`config.mk`:
```
export PLATFORM = ihp-sg13g2
export DESIGN_NAME = mem2d_clear_arb
export DESIGN_NICKNAME = d
export VERILOG_FILES = /design/src/rtl/mem2d_clear_arb.sv
export SDC_FILE = /design/constraint.sdc
export NUM_CORES = 1
export LEC_CHECK = 0
export ABC_AREA = 0
export BUFFER_PORTS_ARGS = -buffer_cell sg13g2_buf_2
export CAP_MARGIN = 40
export CORE_MARGIN = 22
export CORE_UTILIZATION = 38
export DETAILED_ROUTE_END_ITERATION = 8
export PLACE_DENSITY = 0.76
export SYNTH_ARGS = -nofsm -noshare
export SYNTH_HDL_FRONTEND = slang
export SYNTH_SLANG_ARGS = --single-unit
```
`constraint.sdc`:
```
create_clock -name clk -period 1 [get_ports clk]
set_input_delay 0.1 -clock clk [delete_from_list [all_inputs] [get_ports clk]]
set_output_delay 0.1 -clock clk [all_outputs]
set_load 0.02 [all_outputs]
```
`src/rtl/mem2d_clear_arb.sv`:
```
// Clear-then-arbitrate controller for a 2-D table in an external single-port synchronous memory.
// After reset the whole array is swept to CLEAR_VAL, then two clients share the port round-robin.
module mem2d_clear_arb #(
   parameter int unsigned     ROWS      = 16,
   parameter int unsigned     COLS      = 16,
   parameter int unsigned     DW        = 8,
   parameter int unsigned     RAW       = 4,
   parameter int unsigned     CAW       = 4,
   parameter logic [DW-1:0]   CLEAR_VAL = 8'h00
) (
   input  logic           clk,
   input  logic           rst_n,
   input  logic           clear_start,
   output logic           busy,
   output logic           clear_done,
   input  logic           req0,
   input  logic           we0,
   input  logic [RAW-1:0] row0,
   input  logic [CAW-1:0] col0,
   input  logic [DW-1:0]  wdata0,
   input  logic           req1,
   input  logic           we1,
   input  logic [RAW-1:0] row1,
   input  logic [CAW-1:0] col1,
   input  logic [DW-1:0]  wdata1,
   output logic           gnt0,
   output logic           gnt1,
   output logic           rvalid0,
   output logic           rvalid1,
   output logic [DW-1:0]  rdata,
   output logic           mem_en,
   output logic           mem_we,
   output logic [RAW-1:0] mem_row,
   output logic [CAW-1:0] mem_col,
   output logic [DW-1:0]  mem_wdata,
   input  logic [DW-1:0]  mem_rdata
);

   typedef enum logic [1:0] {
      ST_INIT  = 2'd0,
      ST_CLEAR = 2'd1,
      ST_READY = 2'd2
   } state_e;

   localparam logic [RAW-1:0] ROW_LAST = RAW'(ROWS - 1);
   localparam logic [CAW-1:0] COL_LAST = CAW'(COLS - 1);

   state_e         state_q, state_d;
   logic [RAW-1:0] row_q, row_d;
   logic [CAW-1:0] col_q, col_d;
   logic           rr_q, rr_d;
   logic           rvalid0_q, rvalid0_d;
   logic           rvalid1_q, rvalid1_d;
   logic           sel0_s, sel1_s;

   // Round-robin pick: rr_q == 0 favours requester 0 when both are asking.
   always_comb begin
      sel0_s = 1'b0;
      sel1_s = 1'b0;
      if (req0 && (!req1 || !rr_q)) begin
         sel0_s = 1'b1;
      end else if (req1) begin
         sel1_s = 1'b1;
      end else begin
         sel0_s = 1'b0;
         sel1_s = 1'b0;
      end
   end

   // Sequencer next-state, sweep counters, grants and memory port drive.
   always_comb begin
      state_d    = state_q;
      row_d      = row_q;
      col_d      = col_q;
      rr_d       = rr_q;
      rvalid0_d  = 1'b0;
      rvalid1_d  = 1'b0;
      busy       = 1'b1;
      clear_done = 1'b0;
      gnt0       = 1'b0;
      gnt1       = 1'b0;
      mem_en     = 1'b0;
      mem_we     = 1'b0;
      mem_row    = '0;
      mem_col    = '0;
      mem_wdata  = '0;
      case (state_q)
         ST_INIT: begin
            row_d   = '0;
            col_d   = '0;
            state_d = ST_CLEAR;
         end
         ST_CLEAR: begin
            mem_en    = 1'b1;
            mem_we    = 1'b1;
            mem_row   = row_q;
            mem_col   = col_q;
            mem_wdata = CLEAR_VAL;
            if (col_q == COL_LAST) begin
               col_d = '0;
               if (row_q == ROW_LAST) begin
                  row_d      = '0;
                  clear_done = 1'b1;
                  state_d    = ST_READY;
               end else begin
                  row_d = row_q + RAW'(1);
               end
            end else begin
               col_d = col_q + CAW'(1);
            end
         end
         ST_READY: begin
            busy = 1'b0;
            // A clear request pre-empts arbitration; pending requests simply wait.
            if (clear_start) begin
               row_d   = '0;
               col_d   = '0;
               state_d = ST_CLEAR;
            end else if (sel0_s) begin
               gnt0      = 1'b1;
               mem_en    = 1'b1;
               mem_we    = we0;
               mem_row   = row0;
               mem_col   = col0;
               mem_wdata = wdata0;
               rvalid0_d = !we0;
               rr_d      = 1'b1;
            end else if (sel1_s) begin
               gnt1      = 1'b1;
               mem_en    = 1'b1;
               mem_we    = we1;
               mem_row   = row1;
               mem_col   = col1;
               mem_wdata = wdata1;
               rvalid1_d = !we1;
               rr_d      = 1'b0;
            end else begin
               rr_d = rr_q;
            end
         end
         default: begin
            state_d = ST_INIT;
         end
      endcase
   end

   // State, counters, arbitration pointer and read-return pipeline.
   always_ff @(posedge clk or negedge rst_n) begin
      if (!rst_n) begin
         state_q   <= ST_INIT;
         row_q     <= '0;
         col_q     <= '0;
         rr_q      <= 1'b0;
         rvalid0_q <= 1'b0;
         rvalid1_q <= 1'b0;
      end else begin
         state_q   <= state_d;
         row_q     <= row_d;
         col_q     <= col_d;
         rr_q      <= rr_d;
         rvalid0_q <= rvalid0_d;
         rvalid1_q <= rvalid1_d;
      end
   end

   // Shared read bus is forced to zero whenever no return is in flight.
   always_comb begin
      if (rvalid0_q || rvalid1_q) begin
         rdata = mem_rdata;
      end else begin
         rdata = '0;
      end
   end

   assign rvalid0 = rvalid0_q;
   assign rvalid1 = rvalid1_q;

endmodule
```
==> out/results.tsv, run 1 <==
metric	value	unit
clock root buffer master	buf_2	
row cnt	17	
CP top delay family	simple AND/OR/NAND/NOR gates	
Avg WL per Cell	26.8	um
die area	12400	um^2
CTS Buf Count	3	
failing checks	setup timing	
routed vias	1225	
Worst Path Buf+Inv	3	
# diodes	0	
DRC errors left	0	
share of post-route cells with drive strength above 1	0.444	
Starting Density	0.400	
Post-Syn Area	1730	um^2
antenna violations before repair	0	
fin area	2710	um^2
H-tree Lvls	1	
RD Place Congestion	0.638	
Die Height	111	um
slowest stage delay, CP	230	ps
Post-Syn Instances	127	
number of global-route vias before repair	1219	
Final Cycle Share	1.16	
post-route insts no fill	225	
CTS Sinks	13	
status	complete, but fails checks	
yosys warns	1	
WL Metal4	182	um
cell area after placement	2460	um^2
CTS Hold Bufs	0	
Slowest-stage cell, CP	and4_2	
placeable core region	4320	um^2
Synthesized Nets	174	
sequential-to-total area share from yosys stat	0.369	
dpl hpwl	5090	um
Metal3 WL	2420	um
dpl ws	-64.5	ps
antenna-violating nets left	0	
Synth Flop Type	dfrbpq_1	
Worst Path Required	900	ps
worst hold margin	46.4	ps
final setup vio count	21	
Critical Path Source Type	flop	
die width	111	um
Worst Skew	1.95	ps
final wirelength	6030	um
P per Cell Area	593	nW/um^2
Area growth syn-to-layout	56.9	%
crit-path max FO	7	
WL Metal2	3430	um
Leak	122	nW
largest net degree at the start of global routing	9	
drt pass-1 iters	4	
Max Transition Viols Final	0	
number of cells after detailed placement	216	
Cell variety after synth	25	
# IOs	79	
Slew Limit Headroom	0.888	
vias per cell	5.44	
Hold Path Class	in -> reg	
WS Path Type	reg -> out	
fin nets	273	
crit path capture type	output port	
Yosys reg bits	13	
CTS tree	done	
commonest non-fill, non-tap cell in the layout	buf_2	
max_cap viols	0	
Peak VDD IR	11700	uV
worst setup margin	-160	ps
total grt overflow	0	
syn_area_per_cell	13.6	um^2
Worst-Skew Late Latency	170	ps
RSZ-0062 raised after global routing	true	
clk buf depth	2	
Starting DRT DRC Count	74	
tap cells	0	
pins over their fanout limit	0	
Total GRT Usage	0.0662	
Peak Freq	0.862	GHz
global-route wire length before repair	8810	um
CP arrival	1060	ps
Slew @ Worst Pin	280	ps
crit path time final	1160	ps
I/O Buffers	78	
most frequent cells in the layout	buf_2, nand2_1, a22oi_1	
final hold violation count	0	
Worst-path clk slew	70	ps
Critical Path, Cell by Cell	nor2b_2 > and4_2 > buf_8 > a22oi_1 > inv_1 > buf_2	
==> cell type report <==
| cell class | count | area (um^2) |
|---|---|---|
| clock buffers | 3 | 27.2 |
| clock inverters | 1 | 5.44 |
| fillers | 233 | 1610 |
| inverters | 14 | 79.8 |
| multi-input cells | 95 | 938 |
| flip-flops and latches | 13 | 639 |
| repair buffers | 99 | 1020 |
==> through the flow <==
stage / power (W) / TNS [ps] / util
final: 0.00160 / -2680 / 0.627
after global routing: 0.00168 / -4710 / 0.627
after CTS: 0.00157 / -2960 / 0.617
after detailed placement: 0.00141 / -390 / 0.570
after global placement: 0.00140 / 0 / 0.570
after floorplan: 0.00118 / 0 / -
==> layer usage <==
layer / share of wire / up-vias / track usage
Metal5: 0 / - / 0
Metal4: 0.030 / 0 / 0
Metal3: 0.40 / 45 / 0.0951
Metal2: 0.57 / 541 / 0.181
Metal1: - / 639 / -
==> worst paths after layout <==
path / endpoint / cells after the start / slack [ps] / startpoint
setup reg to reg: col_q[3] / 7 / 20 / state_q[1]
hold / removal: rvalid1 / 2 / 50 / we1
hold reg to reg: rr_q / 2 / 310 / rr_q
max in group asynchronous: rvalid1 / 2 / 640 / rst_n
setup / recovery: mem_wdata[4] / 6 / -160 / state_q[1]
min in group asynchronous: row_q[3] / 1 / 150 / rst_n
==> state kept, by name, indices dropped and copies added (netlist names) <==
name and count:
col_q 4, state_q 2, rr_q 1, rvalid1 1
rvalid0 1, row_q 4
==> report_power, final <==
group | switching, W | internal (W)
combinational | 0.000282 | 0.000227
sequential | 0.0000844 | 0.000844
clock | 0.000103 | 0.0000633
total | 0.000470 | 0.00113
==> timing repair <==
item / in CTS / in global routing
pin swaps: 10 / 13
endpoints found under the setup margin: 21 / 27
setup buffers: 4 / 1
resized for setup: 15 / 5
==> synth_stat cells (2+ instances only) <==
library cell | number | area, um^2
nor2b_1 | 11 | 99.8
a22oi_1 | 18 | 195
a21oi_1 | 3 | 27.2
nor2_1 | 5 | 36.3
xnor2_1 | 6 | 87.1
buf_8 | 3 | 70.8
dfrbpq_1 | 13 | 637
nand2_1 | 25 | 181
and2_1 | 2 | 18.1
o21ai_1 | 9 | 81.6
nor3_1 | 3 | 27.2
nand4_1 | 3 | 32.7
inv_1 | 13 | 70.8
nand2b_1 | 2 | 18.1
==> cells by family (layout without fill, tap and decap cells) <==
| logic type | Yosys count | after routing | synth area share |
|---|---|---|---|
| AOI/OAI and AO/OA | 30 | 30 | 0.176 |
| and+or+nand+nor | 59 | 59 | 0.304 |
| DFF | 13 | 13 | 0.369 |
| xor gates and xnor gates | 6 | 6 | 0.0505 |
| buffers and inverters | 19 | 117 | 0.0999 |
(Power assumes the default switching activity.)
==> run 2: changes to the inputs <==
==> constraint.sdc (replaced) <==
create_clock -name clk -period 1 [get_ports clk]
set_input_delay 0.1 -clock clk [delete_from_list [all_inputs] [get_ports clk]]
set_output_delay 0.1 -clock clk [all_outputs]
set_load 0.05 [all_outputs]
==> run 2 against run 1 <==
  * The flow still finishes with violations (setup timing)
  * Wire length rose by 15%
  * Cell count rose by 9.8%
  * Register-to-register slack got worse by 20 ps
  * Hold slack got worse by 7.7 ps
  * Utilization rose by 12 points
  * Critical path depth rose by 1
  * Power rose by 25%
  * Sequential cell count did not move
  * Sequential share of layout area fell by 3.6 points
  * Global-route usage rose by 0.80 points
  * Non-clock buffer count rose by 22
  * Maximum frequency fell by 3.6%
  * Largest power group is now combinational cells
==> out/results.tsv, run 2 (synthesized netlist as in run 1, its figures left out) <==
metric	value	unit	change
Max Transition Viols Final	0		unchanged
worst setup margin	-204	ps	-43.4 ps
global-route wire length before repair	9780	um	+11%
Worst Path Required	900	ps	about the same
FF-to-FF Start	state_q[1]		
Seq pwr share	0.457		-0.122
Pint	0.00135	W	+19%
fin nets	295		+8.1%
drt pass-1 iters	4		unchanged
antenna violations before repair	0		unchanged
Critical Path Source Type	flop		
placeable core region	4320	um^2	unchanged
CTS Buf Count	3		unchanged
number of global-route vias before repair	1317		+8.0%
clock root buffer master	buf_2		
Slew Limit Headroom	0.927		+0.0384
hold endpoint	rvalid1		
FF-to-FF path depth	6		-1
final wirelength	6930	um	+15%
fin area	3230	um^2	+19%
most frequent cells in the layout	buf_2, buf_1, buf_8		
Starting DRT DRC Count	112		+51%
failing checks	setup timing		
Die Height	111	um	unchanged
status	complete, but fails checks		
Leak	106	nW	-13%
Largest regs	col_q: 4 flops, row_q: 4 flops, state_q: 2 flops		
WL Metal2	3490	um	+1.8%
dpl hpwl	5210	um	+2.4%
# diodes	0		unchanged
row cnt	17		unchanged
switching power	0.000658	W	+40%
clk buf depth	2		unchanged
combinational share of power	0.459		+0.142
number of cells after detailed placement	223		+3.2%
Starting Density	0.400		unchanged
DRC errors left	0		unchanged
worst hold margin	38.7	ps	-7.66 ps
vias per cell	5.49		+0.91%
largest net degree at the start of global routing	9		unchanged
CP arrival	1100	ps	+40 ps
r2r endpoint	rvalid0		
CTS tree	done		
antenna-violating nets left	0		unchanged
Peak VDD IR	9490	uV	-19%
sw frac	0.327		+0.0344
post-route insts no fill	247		+9.8%
RSZ-0062 raised after global routing	true		
WL Metal4	314	um	+73%
CTS Sinks	13		unchanged
Metal3 WL	3120	um	+29%
Clock power frac	0.084		-0.020
crit path capture type	output port		
Final Cycle Share	1.20		+0.0434
RD Place Congestion	0.642		+0.55%
Area growth syn-to-layout	87.4	%	
P per Cell Area	623	nW/um^2	+5.1%
share of post-route cells with drive strength above 1	0.538		+0.0940
routed vias	1357		+11%
I/O Buffers	78		unchanged
Total GRT Usage	0.0742		+0.00805
Hold Path Class	in -> reg		
max_cap viols	0		unchanged
Worst Skew	1.02	ps	-0.933 ps
worst hold stages	2		unchanged
tap cells	0		unchanged
Peak Freq	0.831	GHz	-3.6%
Hold Startpoint	we1		
WS Path Type	reg -> out		
H-tree Lvls	1		unchanged
final setup vio count	21		unchanged
FF-to-FF setup slack	0	ps	-20 ps
Avg WL per Cell	28.0	um	+4.7%
pins over their fanout limit	0		unchanged
Slew @ Worst Pin	184	ps	-96.3 ps
Worst-path clk slew	70	ps	about the same
crit-path max FO	6		-1
die width	111	um	unchanged
die area	12400	um^2	unchanged
cell area after placement	2580	um^2	+4.6%
commonest non-fill, non-tap cell in the layout	buf_2		
final hold violation count	0		unchanged
total grt overflow	0		unchanged
Worst-Skew Late Latency	170	ps	about the same
# IOs	79		unchanged
crit path time final	1200	ps	+43.4 ps
-- run 2: worst max path at each step --
stage	startpoint	end	slack, ps	cells after the start
after floorplan	state_q[1]	mem_wdata[0]	-0.4	5
after detailed placement	clear_start	mem_we	-70	8
after global placement	clear_start	mem_col[0]	-30	7
final	state_q[1]	mem_wdata[3]	-200	7
after CTS	rr_q	mem_wdata[1]	-180	7
after global routing	state_q[1]	mem_wdata[6]	-270	7
-- run 2: layer usage --
layer	vias to the layer above	track usage	part of all wire
Metal1	683	-	-
Metal2	626	0.190	0.50
Metal3	48	0.116	0.45
Metal5	-	0	0
Metal4	0	0	0.045
-- run 2: stage by stage --
stage          utilization  setup slack [ps]  total power, W  setup TNS [ps]
6_report             0.749              -204         0.00201           -3480
5_1_grt              0.749              -271         0.00211           -4830
4_1_cts              0.726              -177         0.00192           -3110
3_5_place_dp         0.597             -71.5         0.00156            -680
3_3_place_gp         0.597             -33.6         0.00155            -133
2_1_floorplan            -            -0.443         0.00132           -3.10
-- run 2: final cells by class --
type,count,area (um^2)
inverters,14,92.5
clock inverters,1,5.44
clock buffers,3,27.2
flip-flops and latches,13,648
multi-input cells,95,1000
repair buffers,121,1460
fillers,183,1090
-- run 2: critical path, cell delays in order (launching register included) --
cell and delay (ps):
dfrbpq_2 220, nand2b_1 100, nor4_2 160, buf_2 150, buf_8 90, a22oi_1 70, inv_2 60, buf_8 90
-- run 2: what timing repair did --
item / 4_1_cts / 5_1_grt
gates resized for setup: 63 / 14
hold buffers: 0 / 0
endpoints found under the setup margin: 21 / 34
setup buffers: 13 / 10
pin swaps: 30 / 7
-- run 2: power by group through the flow --
stage / registers [W] / logic, W / clock network [W]
2_1_floorplan: 0.000925 / 0.000393 / 0
3_3_place_gp: 0.000919 / 0.000628 / 0
3_5_place_dp: 0.000922 / 0.000639 / 0
4_1_cts: 0.000920 / 0.000828 / 0.000173
6_report: 0.000920 / 0.000923 / 0.000170
5_1_grt: 0.000930 / 0.000985 / 0.000191
==> run 3: changes to the inputs <==
--- a/config.mk
+++ b/config.mk
@@ -8,10 +8,12 @@
 export ABC_AREA = 0
 export BUFFER_PORTS_ARGS = -buffer_cell sg13g2_buf_2
 export CAP_MARGIN = 40
+export CELL_PAD_IN_SITES_DETAIL_PLACEMENT = 1
+export CELL_PAD_IN_SITES_GLOBAL_PLACEMENT = 1
 export CORE_MARGIN = 22
-export CORE_UTILIZATION = 38
+export CORE_UTILIZATION = 27
 export DETAILED_ROUTE_END_ITERATION = 8
-export PLACE_DENSITY = 0.76
+export PLACE_DENSITY_LB_ADDON = 0.1
 export SYNTH_ARGS = -nofsm -noshare
 export SYNTH_HDL_FRONTEND = slang
 export SYNTH_SLANG_ARGS = --single-unit
==> run 3 against run 2 <==
  * The flow still finishes with violations (setup timing)
  * Power up 0.16%
  * Highest routed layer unchanged
  * Largest power group unchanged
  * Hold slack improved by 6.1 ps
  * Utilization fell by 22 points
  * Wire length increased by 3.5%
  * Critical endpoint is now mem_row[0]
==> out/results.tsv, run 3 (synthesized netlist as in run 1, its figures left out) <==
metric	value	unit	change
I/O Buffers	78		unchanged
Total GRT Usage	0.0636		-0.0106
clk buf depth	2		unchanged
Avg WL per Cell	30.0	um	+6.9%
WS Path Type	reg -> out		
CTS Hold Bufs	0		unchanged
Slew @ Worst Pin	231	ps	+47.3 ps
total grt overflow	0		unchanged
P per Cell Area	637	nW/um^2	+2.3%
failing checks	setup timing		
status	complete, but fails checks		
row cnt	20		+3
FF-to-FF setup slack	50	ps	+50 ps
worst setup margin	-198	ps	+5.78 ps
commonest non-fill, non-tap cell in the layout	buf_2		
crit-path max FO	8		+2
Hold Path Class	in -> reg		
Largest regs	col_q: 4 flops, row_q: 4 flops, state_q: 2 flops		
final hold violation count	0		unchanged
# diodes	0		unchanged
antenna-violating nets left	0		unchanged
H-tree Lvls	1		unchanged
CTS Sinks	13		unchanged
placeable core region	6020	um^2	+39%
drt pass-1 iters	4		unchanged
dpl ws	-64.6	ps	+6.87 ps
layer with the highest usage	Metal2		
die width	124	um	+11%
RSZ-0062 raised after global routing	true		
Area growth syn-to-layout	83.4	%	
most frequent cells in the layout	buf_2, buf_8, buf_1		
final setup vio count	20		-4.8%
Peak VDD IR	7150	uV	-25%
share of post-route cells with drive strength above 1	0.540		+0.00129
number of cells after detailed placement	224		+0.45%
Worst Path Required	900	ps	about the same
routing usage on Metal2	0.178		-0.0123
die area	15400	um^2	+24%
Worst Skew	1.76	ps	+0.742 ps
worst hold margin	44.8	ps	+6.08 ps
# IOs	79		unchanged
Worst-Skew Late Latency	180	ps	about the same
routed vias	1263		-6.9%
Die Height	124	um	+11%
Total Power	0.00202	W	+0.16%
CP arrival	1100	ps	about the same
RD Place Congestion	0.629		-1.9%
GR Layer Usage Metal3	0.0879		-0.0282
setup TNS	-3420	ps	+62.1 ps
Starting Density	0.286		-0.113
vias per cell	5.28		-3.8%
dpl hpwl	5870	um	+13%
Final Cycle Share	1.20		-0.00578
tap cells	0		unchanged
fin nets	287		-2.7%
Starting DRT DRC Count	24		-79%
Peak Freq	0.835	GHz	+0.48%
Critical Path Source Type	flop		
global-route wire length before repair	10700	um	+8.9%
Leak	188	nW	+77%
CTS tree	done		
max_cap viols	0		unchanged
Slew Limit Headroom	0.908		-0.0189
Max Transition Viols Final	0		unchanged
final wirelength	7170	um	+3.5%
crit path capture type	output port		
clock root buffer master	buf_4		
number of global-route vias before repair	1344		+2.1%
crit path time final	1200	ps	-5.78 ps
GR Metal4 Demand/Resource	0		unchanged
Worst-path clk slew	50	ps	-20 ps
CTS Buf Count	3		unchanged
largest net degree at the start of global routing	9		unchanged
DRC errors left	0		unchanged
post-route insts no fill	239		-3.2%
pins over their fanout limit	0		unchanged
antenna violations before repair	0		unchanged
run 3: cell count changes in the layout (fill, tap and decap cells not counted), moves of 3 or more:
cell	change
nand2_1	+3
dfrbpq_1	+4
buf_1	-10
buf_4	+6
dfrbpq_2	-4
nand2_2	-3
run 3: where the power goes:
part / total (W) / switching [W] / internal, W
clock: 0.000234 / 0.000120 / 0.000114
combinational: 0.000892 / 0.000480 / 0.000412
sequential: 0.000891 / 0.0000422 / 0.000848
run 3: area by class of cell:
type,count,area (um^2)
sequential,13,640
multi-input combinational,95,992
fill,426,2860
timing repair buffer,113,1390
inverter,14,92.5
clock buffer,3,43.5
clock inverter,1,5.44
run 3: path summary, 6_finish.rpt:
kind / start / end / cells after the start
min: we0 / rvalid0 / 2
min reg2reg: rr_q / rr_q / 2
min in group asynchronous: rst_n / state_q[1] / 1
max reg2reg: state_q[1] / row_q[1] / 6
max in group asynchronous: rst_n / row_q[2] / 2
max: state_q[1] / mem_row[0] / 6
run 3: routing by layer:
metal | wire, um | part of all wire
Metal5 | 0 | 0
Metal4 | 25 | 0.0035
Metal3 | 2780 | 0.39
Metal2 | 4360 | 0.61
run 3: timing repair:
action,CTS,global route
setup buffers,13,5
resized for setup,59,9
endpoints found under the setup margin,21,35
hold endpoints to repair,0,0
pin swaps,28,15
run 3: worst max-delay path: stages (launching register included):
cell and delay (ps):
dfrbpq_2 200, nand2b_1 80, nor4_2 230, buf_4 190, a22oi_1 80, nand2_2 50, buf_8 90
run 3: per-stage QoR:
stage | utilization | area [um^2]
2_1_floorplan | - | 1780
3_3_place_gp | 0.428 | 2580
3_5_place_dp | 0.428 | 2580
4_1_cts | 0.521 | 3140
5_1_grt | 0.525 | 3160
6_report | 0.525 | 3160
